File: src/rtl/crc8_frame_pkg.sv
`default_nettype none
// ============================================================================
// crc8_frame_pkg : shared types and defaults for the CRC-8 frame transmitter
// Revision 1.0
// ============================================================================
package crc8_frame_pkg;

  typedef enum logic [1:0] {
    PAYLOAD  = 2'd0,
    APPEND   = 2'd1,
    DRAIN    = 2'd2,
    GAP_WAIT = 2'd3
  } state_t;

  localparam logic [7:0] C_CRC_POLY    = 8'h1D;
  localparam logic [7:0] C_CRC_INIT    = 8'hFF;
  localparam logic [7:0] C_CRC_XOR_OUT = 8'h00;
  localparam int         FRAME_CNT_W   = 16;

endpackage
`default_nettype wire

File: src/rtl/crc8_frame_tx_if.sv
`default_nettype none
// ============================================================================
// crc8_frame_tx_if : payload in, framed bytes out, plus status of the framer
// Revision 1.0
// ============================================================================
interface crc8_frame_tx_if;

  logic                                 s_valid_i;
  logic [7:0]                           s_data_i;
  logic                                 s_last_i;
  logic                                 s_ready_o;
  logic                                 m_valid_o;
  logic [7:0]                           m_data_o;
  logic                                 m_last_o;
  logic                                 m_ready_i;
  logic                                 busy_o;
  logic                                 err_oversize_o;
  logic [crc8_frame_pkg::FRAME_CNT_W-1:0] frame_count_o;

  // Framer side
  modport slave (
    input  s_valid_i, s_data_i, s_last_i, m_ready_i,
    output s_ready_o, m_valid_o, m_data_o, m_last_o,
    output busy_o, err_oversize_o, frame_count_o
  );

  // Source / sink side
  modport master (
    output s_valid_i, s_data_i, s_last_i, m_ready_i,
    input  s_ready_o, m_valid_o, m_data_o, m_last_o,
    input  busy_o, err_oversize_o, frame_count_o
  );

endinterface
`default_nettype wire

File: src/rtl/crc8_frame_tx_crc_calc.sv
`default_nettype none
// ============================================================================
// crc_calc : parameterised serial-in-parallel CRC engine with registered result
// Revision 1.0
// ============================================================================
module crc_calc
  import crc8_frame_pkg::*;
#(
  parameter int                  DATA_WIDTH = 8,
  parameter int                  CRC_SIZE   = 8,
  parameter logic [CRC_SIZE-1:0] POLY       = CRC_SIZE'(C_CRC_POLY),
  parameter logic [CRC_SIZE-1:0] INIT       = CRC_SIZE'(C_CRC_INIT),
  parameter bit                  REF_IN     = 1'b1,
  parameter bit                  REF_OUT    = 1'b1,
  parameter logic [CRC_SIZE-1:0] XOR_OUT    = CRC_SIZE'(C_CRC_XOR_OUT)
) (
  input  logic                  clk_i,
  input  logic                  rst_i,
  input  logic                  soft_reset_i,
  input  logic                  valid_i,
  input  logic [DATA_WIDTH-1:0] data_i,
  output logic [CRC_SIZE-1:0]   crc_o
);

  logic [CRC_SIZE-1:0]   r_crc;
  logic [CRC_SIZE-1:0]   r_crc_out;
  logic [CRC_SIZE-1:0]   w_base;
  logic [CRC_SIZE-1:0]   w_next;
  logic [DATA_WIDTH-1:0] w_din;

  function automatic logic [DATA_WIDTH-1:0] refl_data(input logic [DATA_WIDTH-1:0] d);
    logic [DATA_WIDTH-1:0] r;
    for (int i = 0; i < DATA_WIDTH; i++) r[i] = d[DATA_WIDTH-1-i];
    return r;
  endfunction

  function automatic logic [CRC_SIZE-1:0] refl_crc(input logic [CRC_SIZE-1:0] c);
    logic [CRC_SIZE-1:0] r;
    for (int i = 0; i < CRC_SIZE; i++) r[i] = c[CRC_SIZE-1-i];
    return r;
  endfunction

  // Register is kept in the unreflected domain; reflection lives on the edges
  function automatic logic [CRC_SIZE-1:0] crc_step(input logic [CRC_SIZE-1:0]   c,
                                                   input logic [DATA_WIDTH-1:0] d);
    logic fb;
    for (int i = DATA_WIDTH - 1; i >= 0; i--) begin
      fb = c[CRC_SIZE-1] ^ d[i];
      c  = {c[CRC_SIZE-2:0], 1'b0} ^ (fb ? POLY : '0);
    end
    return c;
  endfunction

  function automatic logic [CRC_SIZE-1:0] finalize(input logic [CRC_SIZE-1:0] c);
    return (REF_OUT ? refl_crc(c) : c) ^ XOR_OUT;
  endfunction

  always_comb begin
    w_din  = REF_IN ? refl_data(data_i) : data_i;
    w_base = soft_reset_i ? INIT : r_crc;
    w_next = valid_i ? crc_step(w_base, w_din) : w_base;
  end

  always_ff @(posedge clk_i or posedge rst_i) begin
    if (rst_i) begin
      r_crc     <= INIT;
      r_crc_out <= finalize(INIT);
    end else begin
      r_crc     <= w_next;
      r_crc_out <= finalize(w_next);
    end
  end

  assign crc_o = r_crc_out;

endmodule
`default_nettype wire

File: src/rtl/crc8_frame_tx.sv
`default_nettype none
// ============================================================================
// crc8_frame_tx : frames a byte stream, appending a CRC-8 after each last byte
// Revision 1.0
// ============================================================================
module crc8_frame_tx
  import crc8_frame_pkg::*;
#(
  parameter logic [7:0] POLY    = C_CRC_POLY,
  parameter logic [7:0] INIT    = C_CRC_INIT,
  parameter bit         REF_IN  = 1'b1,
  parameter bit         REF_OUT = 1'b1,
  parameter logic [7:0] XOR_OUT = C_CRC_XOR_OUT,
  parameter int         MAX_LEN = 256,
  parameter int         GAP     = 2
) (
  input  logic             clk_i,
  input  logic             rst_ni,
  crc8_frame_tx_if.slave   bus
);

  localparam int CNT_W = $clog2(MAX_LEN + 1);
  localparam int GAP_W = (GAP < 2) ? 1 : $clog2(GAP + 1);
  localparam logic [CNT_W-1:0] C_MAX_LEN = CNT_W'(MAX_LEN);
  localparam logic [GAP_W-1:0] C_GAP     = GAP_W'(GAP);
  localparam logic [GAP_W-1:0] C_GAP_ONE = GAP_W'(1);

  state_t                 r_state;
  logic [CNT_W-1:0]       r_byte_cnt;
  logic [GAP_W-1:0]       r_gap_cnt;
  logic                   r_m_valid;
  logic [7:0]             r_m_data;
  logic                   r_m_last;
  logic                   r_err;
  logic [FRAME_CNT_W-1:0] r_frame_cnt;

  logic                   w_slot_free;
  logic                   w_s_ready;
  logic                   w_accept;
  logic                   w_soft_reset;
  logic [CNT_W-1:0]       w_cnt_next;
  logic                   w_hit_max;
  logic [7:0]             w_crc;
  logic                   w_crc_rst;

  assign w_slot_free  = !r_m_valid | bus.m_ready_i;
  assign w_s_ready    = rst_ni & (r_state == PAYLOAD) & w_slot_free;
  assign w_accept     = bus.s_valid_i & w_s_ready;
  assign w_soft_reset = (r_state == APPEND) & w_slot_free;
  assign w_cnt_next   = r_byte_cnt + 1'b1;
  assign w_hit_max    = (w_cnt_next == C_MAX_LEN);
  assign w_crc_rst    = ~rst_ni;

  crc_calc #(
    .DATA_WIDTH (8),
    .CRC_SIZE   (8),
    .POLY       (POLY),
    .INIT       (INIT),
    .REF_IN     (REF_IN),
    .REF_OUT    (REF_OUT),
    .XOR_OUT    (XOR_OUT)
  ) u_crc_calc (
    .clk_i        (clk_i),
    .rst_i        (w_crc_rst),
    .soft_reset_i (w_soft_reset),
    .valid_i      (w_accept),
    .data_i       (bus.s_data_i),
    .crc_o        (w_crc)
  );

  always_ff @(posedge clk_i or negedge rst_ni) begin
    if (!rst_ni) begin
      r_state     <= PAYLOAD;
      r_byte_cnt  <= '0;
      r_gap_cnt   <= '0;
      r_m_valid   <= 1'b0;
      r_m_data    <= '0;
      r_m_last    <= 1'b0;
      r_err       <= 1'b0;
      r_frame_cnt <= '0;
    end else begin
      r_err <= 1'b0;
      case (r_state)
        PAYLOAD: begin
          if (w_accept) begin
            r_m_valid  <= 1'b1;
            r_m_data   <= bus.s_data_i;
            r_m_last   <= 1'b0;
            r_byte_cnt <= w_cnt_next;
            if (bus.s_last_i || w_hit_max) r_state <= APPEND;
            // Leftover bytes of a truncated frame start a fresh frame
            r_err <= w_hit_max & !bus.s_last_i;
          end else if (bus.m_ready_i) begin
            r_m_valid <= 1'b0;
          end
        end
        APPEND: begin
          if (w_slot_free) begin
            r_m_valid  <= 1'b1;
            r_m_data   <= w_crc;
            r_m_last   <= 1'b1;
            r_byte_cnt <= '0;
            r_state    <= DRAIN;
          end
        end
        DRAIN: begin
          if (bus.m_ready_i) begin
            r_m_valid   <= 1'b0;
            r_m_last    <= 1'b0;
            r_frame_cnt <= r_frame_cnt + 1'b1;
            if (GAP == 0) begin
              r_state <= PAYLOAD;
            end else begin
              r_gap_cnt <= C_GAP;
              r_state   <= GAP_WAIT;
            end
          end
        end
        GAP_WAIT: begin
          r_gap_cnt <= r_gap_cnt - 1'b1;
          if (r_gap_cnt == C_GAP_ONE) r_state <= PAYLOAD;
        end
        default: r_state <= PAYLOAD;
      endcase
    end
  end

  assign bus.s_ready_o      = w_s_ready;
  assign bus.m_valid_o      = r_m_valid;
  assign bus.m_data_o       = r_m_data;
  assign bus.m_last_o       = r_m_last;
  assign bus.busy_o         = (r_state != PAYLOAD) | (r_byte_cnt != '0);
  assign bus.err_oversize_o = r_err;
  assign bus.frame_count_o  = r_frame_cnt;

endmodule
`default_nettype wire

File: src/flat_wrapper.sv
// flat-port wrapper written by rule: the top's interface ports become plain ports
module crc8_frame_tx_flat import crc8_frame_pkg::*;
#(
  parameter logic [7:0] POLY    = C_CRC_POLY,
  parameter logic [7:0] INIT    = C_CRC_INIT,
  parameter bit         REF_IN  = 1'b1,
  parameter bit         REF_OUT = 1'b1,
  parameter logic [7:0] XOR_OUT = C_CRC_XOR_OUT,
  parameter int         MAX_LEN = 256,
  parameter int         GAP     = 2
)
  (clk_i, rst_ni, bus_s_valid_i, bus_s_data_i, bus_s_last_i, bus_m_ready_i, bus_s_ready_o, bus_m_valid_o, bus_m_data_o, bus_m_last_o, bus_busy_o, bus_err_oversize_o, bus_frame_count_o);
  crc8_frame_tx_if bus_i ();
  input  logic clk_i;
  input  logic rst_ni;
  input wire logic [$bits(bus_i.s_valid_i)-1:0] bus_s_valid_i;
  input wire logic [$bits(bus_i.s_data_i)-1:0] bus_s_data_i;
  input wire logic [$bits(bus_i.s_last_i)-1:0] bus_s_last_i;
  input wire logic [$bits(bus_i.m_ready_i)-1:0] bus_m_ready_i;
  output wire logic [$bits(bus_i.s_ready_o)-1:0] bus_s_ready_o;
  output wire logic [$bits(bus_i.m_valid_o)-1:0] bus_m_valid_o;
  output wire logic [$bits(bus_i.m_data_o)-1:0] bus_m_data_o;
  output wire logic [$bits(bus_i.m_last_o)-1:0] bus_m_last_o;
  output wire logic [$bits(bus_i.busy_o)-1:0] bus_busy_o;
  output wire logic [$bits(bus_i.err_oversize_o)-1:0] bus_err_oversize_o;
  output wire logic [$bits(bus_i.frame_count_o)-1:0] bus_frame_count_o;
  assign bus_i.s_valid_i = bus_s_valid_i;
  assign bus_i.s_data_i = bus_s_data_i;
  assign bus_i.s_last_i = bus_s_last_i;
  assign bus_i.m_ready_i = bus_m_ready_i;
  assign bus_s_ready_o = bus_i.s_ready_o;
  assign bus_m_valid_o = bus_i.m_valid_o;
  assign bus_m_data_o = bus_i.m_data_o;
  assign bus_m_last_o = bus_i.m_last_o;
  assign bus_busy_o = bus_i.busy_o;
  assign bus_err_oversize_o = bus_i.err_oversize_o;
  assign bus_frame_count_o = bus_i.frame_count_o;
  crc8_frame_tx #(.POLY(POLY), .INIT(INIT), .REF_IN(REF_IN), .REF_OUT(REF_OUT), .XOR_OUT(XOR_OUT), .MAX_LEN(MAX_LEN), .GAP(GAP)) u_core (.clk_i(clk_i), .rst_ni(rst_ni), .bus(bus_i));
endmodule
File: config.mk
export PLATFORM = asap7
export DESIGN_NAME = crc8_frame_tx_flat
export DESIGN_NICKNAME = d
export VERILOG_FILES = /design/src/rtl/crc8_frame_pkg.sv /design/src/rtl/crc8_frame_tx_if.sv /design/src/rtl/crc8_frame_tx_crc_calc.sv /design/src/rtl/crc8_frame_tx.sv /design/src/flat_wrapper.sv
export SDC_FILE = /design/constraint.sdc
export NUM_CORES = 1
export LEC_CHECK = 0
export BUFFER_PORTS_ARGS = -buffer_cell BUFx2_ASAP7_75t_R
export CELL_PAD_IN_SITES_DETAIL_PLACEMENT = 0
export CELL_PAD_IN_SITES_GLOBAL_PLACEMENT = 1
export CORE_MARGIN = 1
export CORE_UTILIZATION = 47
export CORNER = TC
export DETAILED_ROUTE_END_ITERATION = 7
export GPL_TIMING_DRIVEN = 0
export PLACE_DENSITY = 0.88
export SLEW_MARGIN = 20
export SYNTH_ARGS = -nofsm -noshare
export SYNTH_HDL_FRONTEND = slang
export SYNTH_SLANG_ARGS = --single-unit
File: constraint.sdc
# times in ps, capacitances in fF
create_clock -name clk_i -period 460 [get_ports clk_i]
set_input_delay 69 -clock clk_i [delete_from_list [all_inputs] [get_ports clk_i]]
set_output_delay 69 -clock clk_i [all_outputs]
set_load 1 [all_outputs]
==> key figures, run 1 <==
Status
  – Status: completed

Synthesis
  – YS warnings: 1
  – Synthesized area: 40.9 µm²
  – Share of the yosys chip area belonging to registers: between 40% and 50%
  – Post-synthesis register bit count: 48
  – Count of cell types in the netlist: 29
  – Mean Syn Cell Area: around 0.15 µm²
  – Post-Synthesis Cells: between 200 and 300

Timing
  – Setup Viol. Count Final: 0
  – Max_slew headroom: between 20% and 30%
  – Worst Skew: 6.00 ps
  – Slew @ Worst Pin: 243 ps
  – F_max: ~2400 MHz
  – Final Max Slew Viols: 0
  – Final period util: between 90% and 100%
  – WHS: ~23 ps
  – Hold Vio Cnt, Final: 0
  – Post-route setup TNS: 0 ps
  – RSZ-0062 raised after global routing: no
  – Final min period: 414 ps

Pwr
  – Leakage: approximately 34 nW
  – Max VDD drop: between 4 and 5 mV
  – Pwr/cell area: around 14000 nW/µm²

Drt
  – DRC: 0
  – Detailed-route via count: roughly 2700
  – DRT Pass-1 Iters: 2
  – Routed len/inst: approximately 1.7 µm
  – Drt via density: between 6 and 7
  – Post-route ant nets: 0
  – WL final: 727 µm
  – DR iter-0 viols: 49

Finish
  – Share of post-route cells with drive strength above 1: 36.5%
  – Most frequent cells in the layout: BUFx2, DFFASRHQNx1, TIEHIx1, INVx1, XNOR2x2
  – Most common cell after layout, fill and taps aside: BUFx2
  – Antenna cell count: 0
  – Synth-to-Final Area Change: 18.9%
  – NumNets Final: ~380
  – Final Util: a little under three fifths

Clocking
  – Clock-pin slew on the worst setup and hold paths: ~44 ps
  – Cts bufs inserted: 5
  – CTS tree: built
  – Clock Latency Late Sink: approximately 58 ps
  – CTS Hold Bufs: 0
  – Clock Path Buffers: 2
  – Setup repair bufs after CTS: 0
  – CTS-repair resized insts: 0
  – Clock sinks: 48
  – Max H-tree Level: 2
  – Root Driver: BUFx2

Global route
  – Largest net degree at the start of global routing: 50
  – Gr usage total: around 7.4%
  – Vias in the first global route: roughly 2600
  – First-pass GRT wire length: around 1200 µm
  – Grt ovf: 0

Critical path
  – CP Class: reg -> reg
  – Worst setup SP type: register
  – Crit-path max FO: 10
  – CP arrival: approximately 450 ps
  – Worst setup EP type: register
  – Worst Path Required: 498 ps

Floorplan
  – Die Footprint: about 130 µm²
  – Chip height: roughly 11 µm
  – Die X: ~11 µm
  – Core ar.: roughly 85 µm²
  – # rows: 34
  – Ports: 42
  – Initial Util: around half

Hold path
  – Class of the worst hold path: in -> reg

Job
  – Max Cap Violations: 0

Placement
  – Dpl hpwl: between 500 and 600 µm
  – PortBufs: 41
  – Routability cong.: slightly above 0.5
## metal layers
metal	wire [µm]	part of all wire, %	GRT usage, %	up-vias
M3	364	50	14.8	112
M4	55	7.6	2.25	29
M5	26	3.6	2.13	0
M1	-	-	-	1034
M2	281	39	16.9	1554
M7	0	0	0	-
M6	0	0	0	0
## synthesized netlist by cell type
cell / n / area share [%]
OA211x2: 8 / 2.3
XNOR2x1: 1 / 0.43
BUFx2: 8 / 1.4
AND2x2: 9 / 1.9
TIEHIx1: 1 / 0.11
OR5x1: 3 / 0.85
AND4x1: 4 / 1.0
NAND2x1: 17 / 3.6
OR2x2: 5 / 1.1
BUFx6f: 1 / 0.36
AND5x1: 1 / 0.28
NAND3x1: 1 / 0.39
OA31x2: 6 / 3.2
DFFASRHQNx1: 48 / 44
XNOR2x2: 31 / 12
AOI22x1: 4 / 1.4
OR3x1: 13 / 2.8
OA21x2: 9 / 2.2
XOR2x2: 6 / 2.4
AO32x1: 3 / 0.85
NOR2x1: 9 / 1.9
INVx1: 36 / 3.8
AO221x1: 1 / 0.36
NAND2x2: 1 / 0.36
AOI21x1: 6 / 1.7
AND3x1: 2 / 0.43
AO21x1: 19 / 4.1
OR4x1: 4 / 1.0
OAI21x1: 11 / 3.1
## worst max-delay path, stage by stage (launching register included)
cell and delay [ps]:
DFFASRHQNx1 79, INVx1 56, OA31x2 51, XNOR2x2 43, XNOR2x2 32, XNOR2x2 44
XNOR2x2 36, XNOR2x2 36, AOI22x1 14
## logic make-up after synthesis
kind of cell              count (synthesis)  share of synthesized area [%]
other                                     1                          0.107
AOI/OAI and AO/OA                        67                           19.3
xor gates and xnor gates                 38                           14.9
and+or+nand+nor                          69                           15.6
buffers and inverters                    45                           5.63
DFF                                      48                           44.4
## path summary, 6_finish.rpt
kind / startpoint / cells after the start / to / slack, ps
worst max register to register: u_core.r_state[1] / 8 / u_core.u_crc_calc.crc_o[2] / 46
min in group asynchronous: rst_ni / 1 / u_core.bus.frame_count_o[11] / 44
worst min register to register: u_core.bus.m_data_o[0] / 1 / u_core.bus.m_data_o[0] / 55
worst max-delay path: u_core.r_state[1] / 8 / u_core.u_crc_calc.crc_o[2] / 46
max in group asynchronous: rst_ni / 1 / u_core.u_crc_calc.r_crc[0] / 305
worst min-delay path: bus_s_last_i / 3 / u_core.bus.err_oversize_o / 23
## cell type report
type,count,area [µm²]
fillers,465,36.6
clock buffers,6,0.539
multi-input cells,174,20.4
plain buffers,9,0.729
repair buffers,41,2.99
clock inverters,2,0.175
flip-flops and latches,48,18.2
well taps,68,1.98
inverters,36,1.57
tie cells,48,2.10
## state kept, by name, indices dropped and copies added (netlist names)
register	cells
u_core.bus.frame_count_o	16
u_core.r_byte_cnt	9
u_core.bus.m_data_o	8
u_core.u_crc_calc.crc_o	7
u_core.r_gap_cnt	2
u_core.r_state	2
u_core.bus.err_oversize_o	1
u_core.bus.m_last_o	1
u_core.bus.m_valid_o	1
u_core.u_crc_calc.r_crc	1
## where the power goes
| group | internal [mW] | total [mW] | leakage (nW) | switching, mW |
|---|---|---|---|---|
| clock network | 0.0208 | 0.0621 | 0.784 | 0.0413 |
| registers | 0.171 | 0.210 | 8.34 | 0.0384 |
| logic | 0.215 | 0.392 | 24.4 | 0.177 |
## metrics by stage
stage | power [mW] | worst slack (ps) | instance area (µm²) | std cells
2_1_floorplan | 0.548 | 70.9 | 43.0 | 315
3_3_place_gp | 0.603 | 32.5 | 48.0 | 424
3_5_place_dp | 0.606 | 29.9 | 48.0 | 424
4_1_cts | 0.666 | 46.8 | 48.7 | 432
5_1_grt | 0.689 | 36.0 | 48.7 | 432
6_report | 0.664 | 45.7 | 48.7 | 432
No activity file was read; power rests on OpenSTA's default activity.
==> inputs of run 2 (changes only) <==
Settings changed: GPL_TIMING_DRIVEN 0 to 1, RECOVER_POWER from default to 25.
==> key figures, run 2 (synthesized netlist as in run 1, its figures left out) <==
Timing
  – Final period util: around 87%
  – Max_slew headroom: a little under a third
  – F_max: 2490 MHz
  – Hold Vio Cnt, Final: 0
  – Final Max Slew Viols: 0
  – Worst Skew: just under 7 ps
  – Post-route setup TNS: 0 ps
  – Final worst slack: a little under 60 ps
  – Setup Viol. Count Final: 0
  – Final min period: 402 ps
  – WHS: around 23 ps
  – Slew @ Worst Pin: 223 ps
  – RSZ-0062 raised after global routing: no

Drt
  – Post-route ant nets: 0
  – Max Used Layer: M5
  – DR iter-0 viols: 69
  – Drt via density: around 6.3
  – M4 wire len: approximately 67 µm
  – WL final: approximately 700 µm
  – DRC: 0
  – M3 Wirelength: 333 µm
  – Routed len/inst: about 1.6 µm
  – DRT M2 WL: 266 µm
  – Detailed-route via count: ~2700
  – DRT Pass-1 Iters: 3

Floorplan
  – Ports: 42
  – Die Footprint: around 130 µm²
  – Chip height: around 11 µm
  – # rows: 34
  – Initial Util: about 48%
  – Core ar.: 85.3 µm²
  – Die X: around 11 µm

Finish
  – Synth-to-Final Area Change: 17.9%
  – NumNets Final: roughly 370
  – Most frequent cells in the layout: DFFASRHQNx1, TIEHIx1, BUFx2, INVx1, XNOR2x2
  – Post-route cell area: 48.3 µm²
  – Filler cell count in the final layout: around 460
  – Share of post-route cells with drive strength above 1: a little over a third
  – Antenna cell count: 0
  – Final Util: 56.6%
  – Number of flip-flops in the largest register: 16

Clocking
  – Root Driver: BUFx2
  – CTS-repair resized insts: 0
  – Clock Latency Late Sink: 58 ps
  – CTS Hold Bufs: 0
  – Clock Path Buffers: 2
  – Cts bufs inserted: 5
  – Clock sinks: 48
  – Clock-pin slew on the worst setup and hold paths: ~46 ps
  – Setup repair bufs after CTS: 0
  – Max H-tree Level: 2
  – CTS tree: built

Pwr
  – Net Sw Frac: roughly 39%
  – Gate power share: between 50% and 60%
  – Pwr/cell area: 13600 nW/µm²
  – Leakage: 33.0 nW
  – Max VDD drop: between 4 and 5 mV
  – Switching power: approximately 0.25 mW
  – P_int: slightly above 0.4 mW
  – Clock network power share: under 10%
  – Register share of total power: approximately 32%

Placement
  – Post-place setup slack: about 40 ps
  – Dpl hpwl: 520 µm
  – Routability cong.: 0.532
  – Cell area after placement: roughly 48 µm²
  – PortBufs: between 40 and 50

Critical path
  – Worst setup EP type: register
  – CP Class: reg -> reg
  – Crit-path max FO: 12
  – Worst Path Required: roughly 500 ps
  – CP arrival: ~440 ps
  – Worst setup SP type: register

Global route
  – Largest net degree at the start of global routing: between 40 and 50
  – Grt ovf: 0
  – First-pass GRT wire length: 1140 µm
  – Gr usage total: 6.93%
  – Vias in the first global route: 2465

Hold path
  – Class of the worst hold path: in -> reg

Job
  – Max Cap Violations: 0

Status
  – Status: completed
## run 2: worst paths after layout
| kind | from | end | slack, ps | cells past startpoint |
|---|---|---|---|---|
| max | u_core.r_state[1] | u_core.bus.frame_count_o[15] | 58 | 8 |
| min | bus_s_last_i | u_core.bus.err_oversize_o | 23 | 3 |
| max reg2reg | u_core.r_state[1] | u_core.bus.frame_count_o[15] | 58 | 8 |
| min reg2reg | u_core.bus.m_data_o[5] | u_core.bus.m_data_o[5] | 55 | 1 |
| max in group asynchronous | rst_ni | u_core.u_crc_calc.r_crc[0] | 296 | 2 |
| min in group asynchronous | rst_ni | u_core.bus.frame_count_o[15] | 69 | 2 |
## run 2: worst max-delay path, cell delays in order (launching register included)
cell	delay (ps)
DFFASRHQNx1	70
BUFx3	34
OR5x1	50
OR2x2	32
OR5x1	59
OR4x1	46
OR3x1	40
OR3x1	39
XNOR2x1	14
## run 2: power groups by stage
| stage | Sequential, mW | Combinational, mW | Clock, mW |
|---|---|---|---|
| 2_1_floorplan | 0.209 | 0.339 | 0 |
| 3_3_place_gp | 0.214 | 0.380 | 0 |
| 3_5_place_dp | 0.215 | 0.384 | 0 |
| 4_1_cts | 0.210 | 0.385 | 0.0630 |
| 5_1_grt | 0.214 | 0.399 | 0.0669 |
| 6_report | 0.211 | 0.385 | 0.0618 |
## run 2: area by class of cell
type / count / area, µm² / share of cell area (%)
multi-input cells: 174 / 20.4 / 42.2
flip-flops and latches: 48 / 18.2 / 37.7
repair buffers: 45 / 3.32 / 6.88
tie cells: 48 / 2.10 / 4.35
well taps: 68 / 1.98 / 4.11
inverters: 36 / 1.57 / 3.26
clock buffers: 6 / 0.539 / 1.12
clock inverters: 2 / 0.175 / 0.362
## run 2: metal layers
layer / vias to the layer above / global-route usage, %
M1: 1025 / -
M2: 1518 / 16.2
M3: 140 / 13.5
M4: 28 / 1.99
M5: 0 / 2.47
M6: 0 / 0
M7: - / 0
## run 2: stage by stage
step,total power [mW],instances
2_1_floorplan,0.548,315
3_3_place_gp,0.594,419
3_5_place_dp,0.600,419
4_1_cts,0.659,427
5_1_grt,0.679,427
6_report,0.657,427
==> inputs of run 3 (changes only) <==
--- a/config.mk
+++ b/config.mk
@@ -10,2 +10,3 @@
 export CELL_PAD_IN_SITES_GLOBAL_PLACEMENT = 1
+export CORE_ASPECT_RATIO = 1.75
 export CORE_MARGIN = 1
==> constraint.sdc (replaced) <==
# times in ps, capacitances in fF
create_clock -name clk_i -period 390 [get_ports clk_i]
set_input_delay 39 -clock clk_i [delete_from_list [all_inputs] [get_ports clk_i]]
set_output_delay 39 -clock clk_i [all_outputs]
set_load 1 [all_outputs]
==> key figures, run 3 (synthesized netlist as in run 1, its figures left out) <==
Clocking
  – CTS tree: built
  – Cts bufs inserted: 5
  – Clock sinks: 48
  – Root Driver: BUFx4
  – Clock Latency Late Sink: around 60 ps
  – Clock Path Buffers: 2
  – Clock-pin slew on the worst setup and hold paths: 30 ps
  – Max H-tree Level: 2

Timing
  – Hold Vio Cnt, Final: 0
  – RSZ-0062 raised after global routing: no
  – Final min period: approximately 380 ps
  – Max_slew headroom: between 20% and 30%
  – Worst Skew: slightly above 5 ps
  – F_max: 2620 MHz
  – Slew @ Worst Pin: between 200 and 250 ps
  – Final period util: 97.9%
  – Post-route setup TNS: 0 ps
  – Setup Viol. Count Final: 0
  – Final Max Slew Viols: 0

Floorplan
  – Core ar.: between 80 and 90 µm²
  – # rows: between 40 and 50
  – Ports: 42
  – Initial Util: between 40 and 50%
  – Chip height: approximately 14 µm
  – Die Footprint: 130 µm²
  – Die X: roughly 9 µm

Critical path
  – R2R Setup Slk: around 8 ps
  – Buffers & Inverters on Critical Path: 0
  – CP arrival: around 420 ps
  – Startpoint of the lowest-slack register-to-register path: u_core.r_state[0]
  – Slowest Stage Delay on Critical Path: between 70 and 80 ps
  – Top delay family on crit path: simple AND/OR/NAND/NOR gates
  – Capturing point of the worst reg2reg path: u_core.bus.frame_count_o[15]
  – CP Class: reg -> reg
  – Crit path depth: 8
  – Worst setup EP type: register
  – Crit-path max FO: 4
  – Worst setup SP type: register
  – Slowest stage cell, crit path: DFFASRHQNx1
  – Worst path cell trace: NAND2x2, OR5x1, OR2x2, OR5x1, OR4x1, OR3x1, OR3x1, XNOR2x1
  – Worst Path Required: 431 ps
  – Reg2Reg Depth: 8

Finish
  – Number of flip-flops in the largest register: 16
  – Synth-to-Final Area Change: 22.8%
  – Share of post-route cells with drive strength above 1: roughly two fifths
  – Final Util: ~60%
  – Post-route cell area: 50.3 µm²
  – Most frequent cells in the layout: DFFASRHQNx1, TIEHIx1, BUFx2, INVx1, XNOR2x2
  – Filler cell count in the final layout: 501
  – NumNets Final: 384
  – Antenna cell count: 0

Placement
  – Cell area after placement: 49.2 µm²
  – Routability cong.: roughly 0.54
  – PortBufs: 41
  – Dpl hpwl: 568 µm

Drt
  – Routed len/inst: ~1.6 µm
  – DRT Pass-1 Iters: 3
  – DRC: 0
  – Detailed-route via count: 2713
  – Post-route ant nets: 0
  – WL final: about 730 µm
  – DR iter-0 viols: 60
  – Drt via density: between 5 and 6

Global route
  – Gr usage total: around 7.4%
  – First-pass GRT wire length: around 1200 µm
  – Vias in the first global route: 2656
  – Largest net degree at the start of global routing: 49
  – Grt ovf: 0

Hold path
  – Hold_sp: bus_s_valid_i
  – Worst Hold Path Cells: 2
  – Class of the worst hold path: in -> reg
  – Hold endpoint: u_core.r_byte_cnt[3]

Pwr
  – Leakage: about 35 nW
  – Pwr/cell area: roughly 16000 nW/µm²
  – Max VDD drop: about 4.2 mV

Job
  – Max Cap Violations: 0

Status
  – Status: completed
-- run 3: cell count changes in the layout (fill, tap and decap cells not counted), sizes merged --
cell	previous run	this run
BUF	51	64
-- run 3: worst register-to-register path, delay by kind of cell (launching register included) --
family	cells	stage delay, ps
xor gates and xnor gates	1	15
DFF	1	73
and+or+nand+nor	7	275
-- run 3: repair_timing --
| item | CTS | global route |
|---|---|---|
| hold buffers | 1 | 0 |
| hold endpoints to repair | 1 | 0 |
| endpoints found under the setup margin | 0 | 3 |
| setup buffers | 0 | 2 |
| resized for setup | 0 | 1 |
-- run 3: worst max path at each step --
stage	startpoint	end	slack, ps
after CTS	u_core.r_state[1]	u_core.u_crc_calc.crc_o[3]	0.5
after floorplan	u_core.r_state[0]	u_core.bus.frame_count_o[15]	0.9
after detailed placement	u_core.r_state[0]	u_core.bus.frame_count_o[15]	7
after global routing	u_core.r_state[0]	u_core.bus.frame_count_o[15]	0.04
final	u_core.r_state[0]	u_core.bus.frame_count_o[15]	8
after global placement	u_core.r_state[0]	u_core.bus.frame_count_o[15]	8
-- run 3: metal layers --
layer / wire length (µm) / part of all wire, % / GRT usage [%] / up-vias
M3: 417 / 57 / 16.6 / 105
M4: 52 / 7.1 / 1.97 / 26
M5: 22 / 3.0 / 2.28 / 0
M2: 240 / 33 / 14.6 / 1532
M6: 0 / 0 / 0 / 0
M1: - / - / - / 1050
M7: 0 / 0 / 0 / -
-- run 3: cell type report --
type | instances | area, µm² | share of cell area [%]
multi-input cells | 174 | 20.4 | 40.6
flip-flops and latches | 48 | 18.2 | 36.2
repair buffers | 58 | 4.51 | 8.96
well taps | 90 | 2.62 | 5.22
tie cells | 48 | 2.10 | 4.18
inverters | 36 | 1.59 | 3.16
clock buffers | 6 | 0.685 | 1.36
clock inverters | 2 | 0.175 | 0.348
-- run 3: report_power, final --
group	internal (mW)	leakage, nW	switching, mW
clock network	0.0344	1.04	0.0492
registers	0.203	8.34	0.0441
logic	0.267	26.0	0.215
total	0.504	35.4	0.308
-- run 3: per-stage QoR --
stage / power (mW) / setup WS [ps] / instances / hold slack (ps)
4_1_cts: 0.815 / 0.545 / 460 / 2.05
3_3_place_gp: 0.726 / 8.43 / 451 / 57.9
2_1_floorplan: 0.647 / 0.866 / 315 / 12.3
3_5_place_dp: 0.733 / 6.65 / 451 / 58.3
5_1_grt: 0.843 / 0.0351 / 462 / 0.845
6_report: 0.813 / 8.00 / 462 / 3.95
